`config.mk`:
```
export PLATFORM = asap7
export DESIGN_NAME = eim_initiator_flat
export DESIGN_NICKNAME = d
export VERILOG_FILES = /design/src/rtl/eim_initiator_if.sv /design/src/rtl/eim_initiator.sv /design/src/flat_wrapper.sv
export SDC_FILE = /design/constraint.sdc
export NUM_CORES = 1
export LEC_CHECK = 0
export ABC_AREA = 1
export BUFFER_PORTS_ARGS = -buffer_cell BUFx3_ASAP7_75t_R
export CAP_MARGIN = 20
export CORE_MARGIN = 0.75
export CORE_UTILIZATION = 28
export CORNER = TC
export CTS_CLUSTER_DIAMETER = 40
export DETAILED_ROUTE_END_ITERATION = 8
export GPL_ROUTABILITY_DRIVEN = 0
export HOLD_SLACK_MARGIN = 2.0
export SYNTH_ARGS = -nofsm -noshare
export SYNTH_HDL_FRONTEND = slang
export SYNTH_SLANG_ARGS = --single-unit
```
`constraint.sdc`:
```
# times in ps, capacitances in fF
create_clock -name clk -period 765 [get_ports clk]
set_input_delay 153 -clock clk [delete_from_list [all_inputs] [get_ports clk]]
set_output_delay 153 -clock clk [all_outputs]
set_load 3 [all_outputs]
```
`src/rtl/eim_initiator_if.sv`:
```
// Host command/response handshake plus EIM pad-side signals for eim_initiator.
// master = the initiator's view, slave = host/target environment view.
interface eim_initiator_if;
  logic       cmd_valid;
  logic       cmd_ready;
  logic       cmd_we;
  logic [7:0] cmd_addr;
  logic [7:0] cmd_wdata;
  logic       rsp_valid;
  logic       rsp_err;
  logic [7:0] rsp_rdata;
  logic       eim_bclk;
  logic       eim_cs0_n;
  logic       eim_lba_n;
  logic       eim_wr_n;
  logic       eim_oe_n;
  logic [7:0] eim_da_o;
  logic       eim_da_oe;
  logic [7:0] eim_da_i;
  logic       eim_wait_n;

  modport master (
    input  cmd_valid, cmd_we, cmd_addr, cmd_wdata, eim_da_i, eim_wait_n,
    output cmd_ready, rsp_valid, rsp_err, rsp_rdata,
    output eim_bclk, eim_cs0_n, eim_lba_n, eim_wr_n, eim_oe_n, eim_da_o, eim_da_oe
  );

  modport slave (
    output cmd_valid, cmd_we, cmd_addr, cmd_wdata, eim_da_i, eim_wait_n,
    input  cmd_ready, rsp_valid, rsp_err, rsp_rdata,
    input  eim_bclk, eim_cs0_n, eim_lba_n, eim_wr_n, eim_oe_n, eim_da_o, eim_da_oe
  );
endinterface

```
`src/rtl/eim_initiator.sv`:
```
// Async-mode EIM bus master: one-byte reads/writes over the muxed 8-bit DA bus,
// every phase stretched to a programmable number of clocks, with wait-stretch and timeout.
module eim_initiator #(
  parameter int unsigned PHASE_CYC = 4,
  parameter int unsigned TURN_CYC  = 2,
  parameter int unsigned WAIT_MAX  = 16
) (
  input logic            clk,
  input logic            rst,
  eim_initiator_if.master bus
);
  localparam int unsigned CNT_MAX = (PHASE_CYC > TURN_CYC) ? PHASE_CYC : TURN_CYC;
  localparam int unsigned CNT_W   = $clog2(CNT_MAX + 1);
  localparam int unsigned WAIT_W  = (WAIT_MAX > 1) ? $clog2(WAIT_MAX + 1) : 1;
  localparam logic [CNT_W-1:0]  PHASE_LD  = CNT_W'(PHASE_CYC - 1);
  localparam logic [CNT_W-1:0]  TURN_LD   = CNT_W'(TURN_CYC - 1);
  localparam logic [WAIT_W-1:0] WAIT_LAST = WAIT_W'(WAIT_MAX - 1);
  localparam bit                WAIT_EN   = (WAIT_MAX != 0);

  typedef enum logic [2:0] {
    S_IDLE, S_ADDR, S_LATCH, S_WDATA, S_WHOLD, S_TURN, S_RDATA, S_RECOV
  } state_t;

  state_t             r_state, w_state_nxt;
  logic [CNT_W-1:0]   r_cnt, w_cnt_nxt;
  logic [WAIT_W-1:0]  r_wait_cnt, w_wait_nxt;
  logic               r_we;
  logic [7:0]         r_addr, r_wdata;
  logic               r_wait_s1, r_wait_s2;
  logic               w_cap, w_hold, w_waiting;
  logic [7:0]         w_addr;

  logic               r_cmd_ready, w_cmd_ready;
  logic               r_rsp_valid, w_rsp_valid;
  logic               r_rsp_err, w_rsp_err;
  logic [7:0]         r_rsp_rdata, w_rsp_rdata;
  logic               r_cs0_n, w_cs0_n;
  logic               r_lba_n, w_lba_n;
  logic               r_wr_n, w_wr_n;
  logic               r_oe_n, w_oe_n;
  logic               r_da_oe, w_da_oe;
  logic [7:0]         r_da_o, w_da_o;

  // Next state, phase/wait counters, response, and the registered pad values for the next state
  always_comb begin
    w_state_nxt = r_state;
    w_cnt_nxt   = r_cnt;
    w_wait_nxt  = r_wait_cnt;
    w_cap       = 1'b0;
    w_hold      = 1'b0;
    w_rsp_valid = 1'b0;
    w_rsp_err   = r_rsp_err;
    w_rsp_rdata = r_rsp_rdata;
    w_waiting   = WAIT_EN && !r_wait_s2;

    case (r_state)
      S_IDLE:  if (bus.cmd_valid) begin
                 w_state_nxt = S_ADDR;
                 w_cap       = 1'b1;
               end
      S_ADDR:  if (r_cnt == '0) w_state_nxt = S_LATCH;
      S_LATCH: if (r_cnt == '0) w_state_nxt = r_we ? S_WDATA : S_TURN;
      S_WDATA, S_RDATA: begin
        if (w_waiting) begin
          if (r_wait_cnt == WAIT_LAST) begin
            w_state_nxt = S_RECOV;
            w_rsp_valid = 1'b1;
            w_rsp_err   = 1'b1;
            if (r_state == S_RDATA) w_rsp_rdata = 8'h00;
          end else begin
            w_hold     = 1'b1;
            w_wait_nxt = r_wait_cnt + WAIT_W'(1);
          end
        end else begin
          w_wait_nxt = '0;
          if (r_cnt == '0) begin
            if (r_state == S_WDATA) begin
              w_state_nxt = S_WHOLD;
            end else begin
              w_state_nxt = S_RECOV;
              w_rsp_valid = 1'b1;
              w_rsp_err   = 1'b0;
              w_rsp_rdata = bus.eim_da_i;
            end
          end
        end
      end
      S_WHOLD: if (r_cnt == '0) begin
                 w_state_nxt = S_RECOV;
                 w_rsp_valid = 1'b1;
                 w_rsp_err   = 1'b0;
               end
      S_TURN:  if (r_cnt == '0) w_state_nxt = S_RDATA;
      S_RECOV: if (r_cnt == '0) w_state_nxt = S_IDLE;
      default: w_state_nxt = S_IDLE;
    endcase

    if (w_state_nxt != r_state) begin
      w_cnt_nxt  = (w_state_nxt == S_TURN) ? TURN_LD : PHASE_LD;
      w_wait_nxt = '0;
    end else if (!w_hold && r_cnt != '0) begin
      w_cnt_nxt = r_cnt - CNT_W'(1);
    end

    // Pads follow the state being entered so they are registered alongside it
    w_addr      = w_cap ? bus.cmd_addr : r_addr;
    w_cmd_ready = (w_state_nxt == S_IDLE);
    w_cs0_n     = 1'b1;
    w_lba_n     = 1'b1;
    w_wr_n      = 1'b1;
    w_oe_n      = 1'b1;
    w_da_oe     = 1'b0;
    w_da_o      = 8'h00;
    case (w_state_nxt)
      S_ADDR:  begin w_cs0_n = 1'b0; w_lba_n = 1'b0; w_da_oe = 1'b1; w_da_o = w_addr; end
      S_LATCH: begin w_cs0_n = 1'b0; w_da_oe = 1'b1; w_da_o = w_addr; end
      S_WDATA: begin w_cs0_n = 1'b0; w_wr_n = 1'b0; w_da_oe = 1'b1; w_da_o = r_wdata; end
      S_WHOLD: begin w_cs0_n = 1'b0; w_da_oe = 1'b1; w_da_o = r_wdata; end
      S_TURN:  w_cs0_n = 1'b0;
      S_RDATA: begin w_cs0_n = 1'b0; w_oe_n = 1'b0; end
      default: ;
    endcase
  end

  always_ff @(posedge clk) begin
    if (rst) begin
      r_state     <= S_IDLE;
      r_cnt       <= '0;
      r_wait_cnt  <= '0;
      r_we        <= 1'b0;
      r_addr      <= 8'h00;
      r_wdata     <= 8'h00;
      r_wait_s1   <= 1'b1;
      r_wait_s2   <= 1'b1;
      r_cmd_ready <= 1'b1;
      r_rsp_valid <= 1'b0;
      r_rsp_err   <= 1'b0;
      r_rsp_rdata <= 8'h00;
      r_cs0_n     <= 1'b1;
      r_lba_n     <= 1'b1;
      r_wr_n      <= 1'b1;
      r_oe_n      <= 1'b1;
      r_da_oe     <= 1'b0;
      r_da_o      <= 8'h00;
    end else begin
      r_state     <= w_state_nxt;
      r_cnt       <= w_cnt_nxt;
      r_wait_cnt  <= w_wait_nxt;
      r_wait_s1   <= bus.eim_wait_n;
      r_wait_s2   <= r_wait_s1;
      if (w_cap) begin
        r_we    <= bus.cmd_we;
        r_addr  <= bus.cmd_addr;
        r_wdata <= bus.cmd_wdata;
      end
      r_cmd_ready <= w_cmd_ready;
      r_rsp_valid <= w_rsp_valid;
      r_rsp_err   <= w_rsp_err;
      r_rsp_rdata <= w_rsp_rdata;
      r_cs0_n     <= w_cs0_n;
      r_lba_n     <= w_lba_n;
      r_wr_n      <= w_wr_n;
      r_oe_n      <= w_oe_n;
      r_da_oe     <= w_da_oe;
      r_da_o      <= w_da_o;
    end
  end

  assign bus.cmd_ready = r_cmd_ready;
  assign bus.rsp_valid = r_rsp_valid;
  assign bus.rsp_err   = r_rsp_err;
  assign bus.rsp_rdata = r_rsp_rdata;
  assign bus.eim_bclk  = 1'b0;
  assign bus.eim_cs0_n = r_cs0_n;
  assign bus.eim_lba_n = r_lba_n;
  assign bus.eim_wr_n  = r_wr_n;
  assign bus.eim_oe_n  = r_oe_n;
  assign bus.eim_da_oe = r_da_oe;
  assign bus.eim_da_o  = r_da_o;
endmodule

```
`src/flat_wrapper.sv`:
```
// flat-port wrapper written by rule: the top's interface ports become plain ports
module eim_initiator_flat 
#(
  parameter int unsigned PHASE_CYC = 4,
  parameter int unsigned TURN_CYC  = 2,
  parameter int unsigned WAIT_MAX  = 16
)
  (clk, rst, bus_cmd_valid, bus_cmd_we, bus_cmd_addr, bus_cmd_wdata, bus_eim_da_i, bus_eim_wait_n, bus_cmd_ready, bus_rsp_valid, bus_rsp_err, bus_rsp_rdata, bus_eim_bclk, bus_eim_cs0_n, bus_eim_lba_n, bus_eim_wr_n, bus_eim_oe_n, bus_eim_da_o, bus_eim_da_oe);
  eim_initiator_if bus_i ();
  input logic clk;
  input logic rst;
  input wire logic [$bits(bus_i.cmd_valid)-1:0] bus_cmd_valid;
  input wire logic [$bits(bus_i.cmd_we)-1:0] bus_cmd_we;
  input wire logic [$bits(bus_i.cmd_addr)-1:0] bus_cmd_addr;
  input wire logic [$bits(bus_i.cmd_wdata)-1:0] bus_cmd_wdata;
  input wire logic [$bits(bus_i.eim_da_i)-1:0] bus_eim_da_i;
  input wire logic [$bits(bus_i.eim_wait_n)-1:0] bus_eim_wait_n;
  output wire logic [$bits(bus_i.cmd_ready)-1:0] bus_cmd_ready;
  output wire logic [$bits(bus_i.rsp_valid)-1:0] bus_rsp_valid;
  output wire logic [$bits(bus_i.rsp_err)-1:0] bus_rsp_err;
  output wire logic [$bits(bus_i.rsp_rdata)-1:0] bus_rsp_rdata;
  output wire logic [$bits(bus_i.eim_bclk)-1:0] bus_eim_bclk;
  output wire logic [$bits(bus_i.eim_cs0_n)-1:0] bus_eim_cs0_n;
  output wire logic [$bits(bus_i.eim_lba_n)-1:0] bus_eim_lba_n;
  output wire logic [$bits(bus_i.eim_wr_n)-1:0] bus_eim_wr_n;
  output wire logic [$bits(bus_i.eim_oe_n)-1:0] bus_eim_oe_n;
  output wire logic [$bits(bus_i.eim_da_o)-1:0] bus_eim_da_o;
  output wire logic [$bits(bus_i.eim_da_oe)-1:0] bus_eim_da_oe;
  assign bus_i.cmd_valid = bus_cmd_valid;
  assign bus_i.cmd_we = bus_cmd_we;
  assign bus_i.cmd_addr = bus_cmd_addr;
  assign bus_i.cmd_wdata = bus_cmd_wdata;
  assign bus_i.eim_da_i = bus_eim_da_i;
  assign bus_i.eim_wait_n = bus_eim_wait_n;
  assign bus_cmd_ready = bus_i.cmd_ready;
  assign bus_rsp_valid = bus_i.rsp_valid;
  assign bus_rsp_err = bus_i.rsp_err;
  assign bus_rsp_rdata = bus_i.rsp_rdata;
  assign bus_eim_bclk = bus_i.eim_bclk;
  assign bus_eim_cs0_n = bus_i.eim_cs0_n;
  assign bus_eim_lba_n = bus_i.eim_lba_n;
  assign bus_eim_wr_n = bus_i.eim_wr_n;
  assign bus_eim_oe_n = bus_i.eim_oe_n;
  assign bus_eim_da_o = bus_i.eim_da_o;
  assign bus_eim_da_oe = bus_i.eim_da_oe;
  eim_initiator #(.PHASE_CYC(PHASE_CYC), .TURN_CYC(TURN_CYC), .WAIT_MAX(WAIT_MAX)) u_core (.clk(clk), .rst(rst), .bus(bus_i));
endmodule
```
## Word-level counts from Yosys, hierarchy flattened

Cells that the tools add are included.

- Output and inout port bits: 25
- Bits of input ports: 29
- Register bits: 54

- $add $sub $neg: 2
- Equal/unequal tests: 22
- Muxes and demuxes: 46
- Reduce and logical (&&, ||, !) cells: 19

Operators with widths:

| operator | count |
|---|---|
| 2-to-1 mux 8 bit | 6 |
| 2-to-1 mux 3 bit | 12 |
| == test 3 bit, second input constant | 7 |
| case mux 3 bit (7 select lines) | 1 |
| 2-to-1 mux 1 bit | 20 |
| case mux 8 bit (2 select lines) | 1 |
| == test 3 x 2 -> 1 bit, second input constant | 4 |
| 2-to-1 mux 5 bit | 2 |
| AND reduction 5 bit | 2 |
| logical NOT 3 bit | 3 |
| nonzero test 2 bit | 4 |
| OR reduction 2 bit | 4 |
| == test 3 x 1 -> 1 bit, second input constant | 2 |
| != test 3 bit, second input constant | 2 |
| OR reduction 6 bit | 1 |
| adder 5 x 1 -> 5 bit, second input constant | 1 |
| == test 5 x 4 -> 1 bit, second input constant | 1 |
| 2-to-1 mux 2 bit | 2 |
| != test 2 x 1 -> 1 bit, second input constant | 2 |
| != test 2 bit, second input constant | 2 |
| case mux 1 bit (2 select lines) | 2 |
| OR reduction 4 bit | 1 |
| != test 3 x 1 -> 1 bit, second input constant | 1 |
| != test 3 bit | 1 |
| 5 further kinds | 5 |

## Logic depth before layout (Yosys ltp)

Gate-level depths: netlist of the first run.

- Depth in word-level cells: 8
- Gate-level depth with buffers: 13
- Gate-level depth less buffers: 12

## Least setup slack after synthesis of the first run

No wires, ideal clock.

- Path kind: input port to flip-flop
- From: input port bus_cmd_valid
- To: register u_core.r_da_o[2] (netlist: u_core.bus.eim_da_o[2])
- Arrival time: 368.9 ps
- Stages on the path: 9
- Path buffers: 1
- Setup slack: 374.9 ps
- Cell sequence: NAND2x1 > NOR2x1 > INVx1 > BUFx2 > NOR2x1 > AO21x1 > NOR3x1 > NOR2x1 > NOR2x1

- Cells in the longest elaborated chain, start to end: 5
- Elaborated cells on any way between the ends: 12
- Those cells by class: eq/ne: 4; mux: 6; reduce/logical: 2

Ends and longest elaborated chain:

| what | line | source |
|---|---|---|
| start: declaration | flat_wrapper.sv:12 | `input wire logic [$bits(bus_i.cmd_valid)-1:0] bus_cmd_valid;` |
| 2-to-1 mux 3 bit | eim_initiator.sv:57 | `S_IDLE: if (bus.cmd_valid) begin` |
| case mux 3 bit (7 select lines) | eim_initiator.sv:56 | `case (r_state)` |
| == test 3 x 1 -> 1 bit, or another cell as far along | eim_initiator.sv:114 | `case (w_state_nxt)` |
| OR reduction 2 bit (no source line) | -- |  |
| case mux 8 bit (2 select lines) (*) | eim_initiator.sv:114 |  |
| end signal: assignment | eim_initiator.sv:165 | `r_da_o <= w_da_o;` |
| end: declaration | eim_initiator.sv:42 | `logic [7:0] r_da_o, w_da_o;` |

Every way passes the cells marked *; elsewhere a longest branch is shown, timed or not.
A chain may end at the register's enable or synchronous reset.

## Final worst setup path of the first run

- From: register u_core.r_state[1]
- To: register u_core.r_da_o[2] (netlist: u_core.bus.eim_da_o[2])

- Cells in the longest elaborated chain, start to end: 8
- Elaborated cells on any way between the ends: 29
- Those cells by class: eq/ne: 11; mux: 14; reduce/logical: 4

Ends and longest elaborated chain:

| what | line | source |
|---|---|---|
| start: declaration | eim_initiator.sv:24 | `state_t r_state, w_state_nxt;` |
| start signal: assignment | eim_initiator.sv:146 | `r_state <= w_state_nxt;` |
| == test 3 x 2 -> 1 bit | eim_initiator.sv:56, eim_initiator.sv:77 |  |
| 2-to-1 mux 2 bit | eim_initiator.sv:77 | `if (r_state == S_WDATA) begin` |
| 2-to-1 mux 3 bit | eim_initiator.sv:76 | `if (r_cnt == '0) begin` |
| 2-to-1 mux 3 bit | eim_initiator.sv:64 | `if (w_waiting) begin` |
| case mux 3 bit (7 select lines) | eim_initiator.sv:56 |  |
| == test 3 x 1 -> 1 bit, or another cell as far along | eim_initiator.sv:114 |  |
| OR reduction 2 bit (no source line) | -- |  |
| case mux 8 bit (2 select lines) (*) | eim_initiator.sv:114 |  |

Marks and branches as above.

==> results of run 1 <==
==> layout by cell type (no fill, tap or decap) <==
master / instances
CKINVDCx5p33_ASAP7_75t_R: 1
NOR2x2_ASAP7_75t_R: 3
DFFHQNx1_ASAP7_75t_R: 54
OAI22x1_ASAP7_75t_R: 1
INVx3_ASAP7_75t_R: 3
INVx1_ASAP7_75t_R: 40
INVx2_ASAP7_75t_R: 2
OR3x1_ASAP7_75t_R: 2
OR2x2_ASAP7_75t_R: 2
NOR3x2_ASAP7_75t_R: 1
NAND3x1_ASAP7_75t_R: 3
AND2x2_ASAP7_75t_R: 4
OA22x2_ASAP7_75t_R: 1
NAND3x2_ASAP7_75t_R: 2
BUFx3_ASAP7_75t_R: 52
XOR2x2_ASAP7_75t_R: 3
AND4x1_ASAP7_75t_R: 1
OAI21x1_ASAP7_75t_R: 14
BUFx4f_ASAP7_75t_R: 1
OR4x1_ASAP7_75t_R: 3
AND3x1_ASAP7_75t_R: 3
NOR2x1_ASAP7_75t_R: 61
OA211x2_ASAP7_75t_R: 16
AO21x1_ASAP7_75t_R: 26
OA21x2_ASAP7_75t_R: 4
AOI21x1_ASAP7_75t_R: 10
NAND2x2_ASAP7_75t_R: 4
BUFx4_ASAP7_75t_R: 5
NAND2x1_ASAP7_75t_R: 23
INVx4_ASAP7_75t_R: 1
NOR3x1_ASAP7_75t_R: 11
TIELOx1_ASAP7_75t_R: 1
==> logic make-up (layout without fill, tap and decap cells) <==
logic type             after synthesis  in the layout  share of synthesized area, %
flip-flops                          54             54                          39.4
other                                1              1                         0.109
AO/OA/AOI/OAI                       72             72                          19.1
buffers and inverters               58            105                          8.02
XOR/XNOR                             3              3                          1.20
AND/OR/NAND/NOR                    123            123                          32.2
==> routing by layer <==
| metal | up-vias | wire length [um] |
|---|---|---|
| M1 | 1081 | - |
| M2 | 1330 | 296 |
| M3 | 85 | 333 |
| M4 | 35 | 45 |
| M5 | 0 | 25 |
| M6 | 0 | 0 |
| M7 | - | 0 |
==> critical path: cells and delay by family (launching register included) <==
| family | cells | cell delay (ps) |
|---|---|---|
| compound gates | 4 | 189 |
| buf+inv | 1 | 21 |
| simple gates | 5 | 141 |
| flops | 1 | 95 |
==> path summary, 6_finish.rpt <==
check	from	endpoint	slack [ps]	depth (start not counted)
max	u_core.r_state[1]	u_core.bus.eim_da_o[2]	306	10
min	u_core.r_wait_s1	u_core.r_wait_s2	46	1
max reg2reg	u_core.r_state[1]	u_core.bus.eim_da_o[2]	306	10
min reg2reg	u_core.r_wait_s1	u_core.r_wait_s2	46	1
==> cells in the mapped netlist, types with 10 or more instances <==
cell type,count
NOR2x1_ASAP7_75t_R,61
DFFHQNx1_ASAP7_75t_R,54
INVx1_ASAP7_75t_R,40
AO21x1_ASAP7_75t_R,26
NAND2x1_ASAP7_75t_R,23
OA211x2_ASAP7_75t_R,16
OAI21x1_ASAP7_75t_R,14
NOR3x1_ASAP7_75t_R,11
AOI21x1_ASAP7_75t_R,10
BUFx2_ASAP7_75t_R,10
==> power groups by stage <==
| stage | clock network (mW) | logic (mW) | registers, mW |
|---|---|---|---|
| after floorplan | 0 | 0.138 | 0.125 |
| after global placement | 0 | 0.154 | 0.130 |
| after detailed placement | 0 | 0.155 | 0.130 |
| after CTS | 0.0457 | 0.155 | 0.126 |
| after global routing | 0.0482 | 0.164 | 0.127 |
| final | 0.0444 | 0.154 | 0.126 |
==> area by class of cell <==
type | instances | area [sq um]
well taps | 88 | 2.57
multi-input cells | 198 | 21.0
clock buffers | 6 | 0.627
repair buffers | 52 | 4.55
clock inverters | 2 | 0.394
fillers | 671 | 94.8
flip-flops and latches | 54 | 15.7
tie cells | 1 | 0.0437
inverters | 45 | 2.10
==> registers in the layout, indices dropped and copies added (netlist names) <==
register and count:
u_core.bus.eim_da_o 8, u_core.bus.rsp_rdata 8, u_core.r_addr 8, u_core.r_wdata 8, u_core.r_wait_cnt 5, u_core.r_cnt 3, u_core.r_state 3, u_core.bus.cmd_ready 1
u_core.bus.eim_cs0_n 1, u_core.bus.eim_da_oe 1, u_core.bus.eim_lba_n 1, u_core.bus.eim_oe_n 1, u_core.bus.eim_wr_n 1, u_core.bus.rsp_err 1, u_core.bus.rsp_valid 1, u_core.r_wait_s1 1
u_core.r_wait_s2 1, u_core.r_we 1
==> qor.log, run 1 <==
INFO  outcome        status=finished, final reports clean
INFO  critical_path  crit_type=reg -> reg
INFO  power          vdd.ir_drop.worst=0.00147V
INFO  clock_network  ctsLongestPathBuffers=2
INFO  synth          cell_types_with_the_largest_area_share_after_synthesis=DFFHQNx1_ASAP7_75t_R (39%), NOR2x1_ASAP7_75t_R (13%), AO21x1_ASAP7_75t_R (5.7%), NAND2x1_ASAP7_75t_R (5.0%), OA211x2_ASAP7_75t_R (4.7%)
INFO  clock_network  holdBufCountCts=0
INFO  critical_path  critical_path.cell_chain=NOR2x1 > NAND2x2 > NAND2x2 > OAI21x1 > OAI21x1 > INVx3 > OAI21x1 > NOR2x2 > OAI21x1 > NOR2x1
INFO  global_route   globalRouteOverflowTotal=0
INFO  global_route   grt_pass1_wl=1.17mm
INFO  clock_network  post_cts_resize_count=0
INFO  floorplanning  die_area=181squm
INFO  sta            skew=4.43ps
INFO  power          power_density_over_the_cells=6890nW/um^2
INFO  critical_path  cp_slowest_stage_delay=95ps
INFO  placed_design  placed_cells=438
INFO  floorplanning  ios=54
INFO  global_route   grtUsagem4=1.43%
INFO  sta            slew_headroom=14.3%
INFO  global_route   m3_usage=9.94%
INFO  floorplanning  die-width=13.4um
INFO  sta            timing.setup.tns=0ps
INFO  routing        vias_per_cell=5.67
INFO  synth          yosys.cell_types.count=31
INFO  power          share_seq_of_total_power=38.9%
INFO  placed_design  post-place-ws=267ps
INFO  routing        totalWireLength=700um
INFO  cells_and_area final_util=33.2%
INFO  routing        drc=0
INFO  floorplanning  floorplan.initialDensity=28.2%
INFO  global_route   grt_most_used_layer=M2
INFO  synth          number_of_instances_in_the_synthesized_netlist=311
INFO  cells_and_area layout-area-overhead-vs-synth=17.6%
INFO  critical_path  worstPathMaxFanout=9
INFO  critical_path  arrival=516ps
INFO  power          share_comb_of_total_power=47.4%
INFO  power          netSwitchingPower=0.137mW
INFO  clock_network  insertion_delay_of_the_later_clocked_pin_in_the_worst_skew_pair=60ps
INFO  routing        routed-via-count=2531
INFO  power          swShare=42.3%
INFO  clock_network  clk_pin_slew=32ps
INFO  power          total_power=0.324mW
INFO  clock_network  cts_htree_levels=2
INFO  sta            final_max_slew_viol_count=0
INFO  sta            final.min_clock_period=459ps
INFO  cells_and_area layout-drive-gt1-share=29.3%
INFO  synth          register_bit_total_from_synthesis=54
INFO  global_route   grt_use_m2=11.2%
INFO  clock_network  total_clock_buffers_created_by_cts=5
INFO  routing        number_of_detailed_routing_iterations_run_before_antenna_repair=2
INFO  critical_path  worst_setup_path_end_kind=flip-flop
INFO  sta            rsz_0062_raised_after_global_routing=false
INFO  global_route   global_route.usage.total=5.04%
INFO  power          leakagePower=39.7nW
INFO  placed_design  post_dp_cell_area=46.0squm
INFO  run            cap_viol_max_count=0
INFO  clock_network  clk_root_buffer_cell=BUFx4_ASAP7_75t_R
INFO  sta            fmax_achieved=2.18GHz
INFO  synth          netlist_area=40.0squm
INFO  critical_path  worstPathRequired=822ps
INFO  cells_and_area postLayoutCellArea=47.0squm
INFO  cells_and_area n_antenna_cell=0
INFO  sta            worst_slew_pin_tran=274ps
INFO  clock_network  tritoncts=done
INFO  floorplanning  chipHeight=13.4um
INFO  synth          yosys.area.top_type_share=39.4%
INFO  global_route   grt_pass1_vias=2576
INFO  critical_path  start_kind=flip-flop
INFO  hold_path      hp_class=reg -> reg
INFO  clock_network  numClockSinks=54
INFO  placed_design  io_buffers=52
INFO  cells_and_area fin_nets=386
INFO  placed_design  post-dp-hpwl=516um
INFO  sta            worst_hold_slack=45.6ps
INFO  routing        detailedRoute.firstIterationViolations=52
INFO  global_route   grt_start_max_net_pins=34
INFO  power          p_int=0.187mW
INFO  synth          count_of_synthesis_stage_warnings_from_yosys=1
INFO  synth          yosys_most_used_dff=DFFHQNx1_ASAP7_75t_R
INFO  critical_path  critPathSlowestCell=DFFHQNx1_ASAP7_75t_R
INFO  synth          synthesis.nets=340
INFO  floorplanning  design.core.area=142squm
INFO  routing        antenna_violating_nets_post_route=0
INFO  cells_and_area layoutNonFillerInstCount=446
INFO  clock_network  buffer_count_from_post_cts_setup_fixing=0
INFO  floorplanning  num_rows=44
INFO  sta            setup_ws=306ps
INFO  sta            finalHoldViolCount=0
INFO  synth          synth_largest_area_cell=DFFHQNx1_ASAP7_75t_R
INFO  routing        wire_per_inst=1.57um
INFO  critical_path  most_frequent_cp_cell=OAI21x1_ASAP7_75t_R
INFO  synth          synth_sequential_area_ratio=39.4%
INFO  synth          async_reset_ff_share=0%
INFO  sta            final.period_utilization=60.0%
INFO  synth          synth_area_per_cell=0.129squm
INFO  power          share_clk_of_total_power=13.7%
INFO  sta            setup_viol=0
No activity file was read; power rests on OpenSTA's default activity.
==> run 2: changes to the inputs <==
==> constraint.sdc (replaced) <==
# times in ps, capacitances in fF
create_clock -name clk -period 420 [get_ports clk]
set_input_delay 84 -clock clk [delete_from_list [all_inputs] [get_ports clk]]
set_output_delay 84 -clock clk [all_outputs]
set_load 3 [all_outputs]
==> qor.log, run 2 (same netlist as run 1, synthesis figures left out) <==
INFO  critical_path  crit_type=reg -> reg
INFO  clock_network  numClockSinks=54 [unchanged]
INFO  power          total_power=0.598mW [+85%]
INFO  clock_network  clk_root_buffer_cell=BUFx4_ASAP7_75t_R
INFO  global_route   grtUsagem4=1.54% [+0.11 points]
INFO  sta            setup_viol=0 [unchanged]
INFO  floorplanning  ios=54 [unchanged]
INFO  critical_path  last_element_of_the_critical_path=u_core.bus.eim_da_o[3]
INFO  clock_network  clk_pin_slew=33ps [about the same]
INFO  sta            final_max_slew_viol_count=0 [unchanged]
INFO  power          share_clk_of_total_power=13.2% [-0.5 points]
INFO  power          swShare=42.5% [+0.15 points]
INFO  cells_and_area n_antenna_cell=0 [unchanged]
INFO  clock_network  holdBufCountCts=0 [unchanged]
INFO  critical_path  worst_setup_path_end_kind=flip-flop
INFO  cells_and_area postLayoutCellArea=47.9squm [+1.8%]
INFO  critical_path  worstPathRequired=475ps [-347 ps]
INFO  critical_path  r2r-end=u_core.bus.eim_da_o[3]
INFO  routing        detailedRoute.firstIterationViolations=28 [-46%]
INFO  sta            rsz_0062_raised_after_global_routing=false
INFO  run            cap_viol_max_count=0 [unchanged]
INFO  sta            slew_headroom=54.0% [+40 points]
INFO  clock_network  tritoncts=done
INFO  global_route   grt_start_max_net_pins=19 [-44%]
INFO  power          share_seq_of_total_power=38.1% [-0.8 points]
INFO  clock_network  cts_htree_levels=2 [unchanged]
INFO  floorplanning  design.core.area=142squm [unchanged]
INFO  critical_path  worst_setup_path_startpoint=u_core.r_state[2]
INFO  hold_path      hp_class=in -> reg
INFO  sta            finalHoldViolCount=0 [unchanged]
INFO  global_route   grt_most_used_layer=M2
INFO  critical_path  arrival=451ps [-65 ps]
INFO  clock_network  post_cts_resize_count=0 [unchanged]
INFO  global_route   grt_pass1_wl=1.20mm [+3.1%]
INFO  floorplanning  floorplan.initialDensity=28.2% [unchanged]
INFO  power          share_comb_of_total_power=48.7% [+1.3 points]
INFO  global_route   grt_use_m2=12.1% [+0.84 points]
INFO  power          leakagePower=41.1nW [+3.7%]
INFO  outcome        status=finished, final reports clean
INFO  clock_network  insertion_delay_of_the_later_clocked_pin_in_the_worst_skew_pair=61ps [about the same]
INFO  placed_design  io_buffers=52 [unchanged]
INFO  hold_path      hold_path_startpoint=bus_cmd_we
INFO  sta            timing.setup.tns=0ps [unchanged]
INFO  critical_path  ff2ff_path_depth=11 [+1]
INFO  sta            final.min_clock_period=395ps [-63.4 ps]
INFO  power          p_int=0.344mW [+84%]
INFO  floorplanning  die-width=13.4um [unchanged]
INFO  global_route   globalRouteOverflowTotal=0 [unchanged]
INFO  floorplanning  die_area=181squm [unchanged]
INFO  cells_and_area layout-area-overhead-vs-synth=19.7%
INFO  routing        drc=0 [unchanged]
INFO  cells_and_area final_util=33.8% [+0.61 points]
INFO  sta            final.period_utilization=94.1% [+34 points]
INFO  clock_network  ctsLongestPathBuffers=2 [unchanged]
INFO  routing        antenna_violating_nets_post_route=0 [unchanged]
INFO  routing        wire_per_inst=1.53um [-2.3%]
INFO  floorplanning  num_rows=44 [unchanged]
INFO  routing        routed-via-count=2582 [+2.0%]
INFO  routing        number_of_detailed_routing_iterations_run_before_antenna_repair=3 [+1]
INFO  sta            worst_slew_pin_tran=147ps [-127 ps]
INFO  power          power_density_over_the_cells=12500nW/um^2 [+81%]
INFO  critical_path  worst_r2r_startpoint=u_core.r_state[2]
INFO  placed_design  post_dp_cell_area=46.9squm [+1.9%]
INFO  clock_network  total_clock_buffers_created_by_cts=5 [unchanged]
INFO  routing        totalWireLength=699um [-0.14%]
INFO  sta            skew=4.63ps [+0.204 ps]
INFO  cells_and_area layout-drive-gt1-share=31.3% [+1.9 points]
INFO  clock_network  buffer_count_from_post_cts_setup_fixing=0 [unchanged]
INFO  critical_path  worstPathMaxFanout=9 [unchanged]
INFO  power          netSwitchingPower=0.254mW [+85%]
INFO  routing        vias_per_cell=5.66 [-0.22%]
INFO  critical_path  regToRegSetupSlack=25ps [-282 ps]
INFO  cells_and_area most-common-layout-cells=BUFx3_ASAP7_75t_R (62), NOR2x1_ASAP7_75t_R (61), DFFHQNx1_ASAP7_75t_R (54)
INFO  power          vdd.ir_drop.worst=0.00389V [+160%]
INFO  global_route   grt_pass1_vias=2563 [-0.50%]
INFO  cells_and_area layout.cells.most_common=BUFx3_ASAP7_75t_R
INFO  placed_design  post-dp-hpwl=545um [+5.7%]
INFO  cells_and_area fin_nets=396 [+2.6%]
INFO  sta            fmax_achieved=2.53GHz [+16%]
INFO  critical_path  start_kind=flip-flop
INFO  floorplanning  chipHeight=13.4um [unchanged]
INFO  global_route   m3_usage=9.82% [-0.12 points]
INFO  global_route   global_route.usage.total=5.18% [+0.14 points]
## run 2: power groups by stage
| stage | Combinational [mW] | Clock [mW] | Sequential [mW] |
|---|---|---|---|
| after detailed placement | 0.293 | 0 | 0.235 |
| final | 0.291 | 0.0792 | 0.228 |
| after global routing | 0.310 | 0.0861 | 0.230 |
| after floorplan | 0.251 | 0 | 0.228 |
| after CTS | 0.293 | 0.0818 | 0.228 |
| after global placement | 0.292 | 0 | 0.235 |
## run 2: how the worst min path moves through the flow
stage / end / slack [ps] / cells past startpoint
floorplan: u_core.r_wait_s2 / 46 / 1
global placement: u_core.r_wait_s2 / 47 / 1
detailed placement: u_core.r_wait_s2 / 46 / 1
CTS: u_core.r_we / 41 / 2
global route: u_core.r_we / 37 / 2
finish: u_core.r_we / 42 / 2
## run 2: per-layer routing
layer | routed length (um) | share of wire [%]
M4 | 53 | 7.6
M3 | 322 | 46
M6 | 0 | 0
M5 | 24 | 3.4
M2 | 298 | 43
M7 | 0 | 0
## run 2: critical path: stages, from the launching register on
cell,delay [ps]
DFFHQNx1_ASAP7_75t_R,85
INVx4_ASAP7_75t_R,22
NOR2x2_ASAP7_75t_R,20
NAND2x2_ASAP7_75t_R,18
NAND2x2_ASAP7_75t_R,24
OAI21x1_ASAP7_75t_R,17
OAI21x1_ASAP7_75t_R,53
NOR2x2_ASAP7_75t_R,38
NAND2x1_ASAP7_75t_R,20
OAI21x1_ASAP7_75t_R,13
OAI21x1_ASAP7_75t_R,50
NOR2x1_ASAP7_75t_R,27
## run 2: layout make-up
cell class                 count  area (sq um)
tie                            1        0.0437
sequential                    54          15.7
tap                           88          2.57
multi-input combinational    198          21.0
clock inverter                 3         0.496
clock buffer                   5         0.510
timing repair buffer          62          5.42
inverter                      45          2.10
fill                         648          93.9
## run 2: stage by stage
stage          setup WS, ps  hold slack (ps)  instances
3_3_place_gp           37.9             46.7        448
4_1_cts                25.0             40.6        456
6_report               24.6             42.1        456
5_1_grt                5.36             36.7        456
3_5_place_dp           30.3             46.0        448
2_1_floorplan          45.1             45.7        311
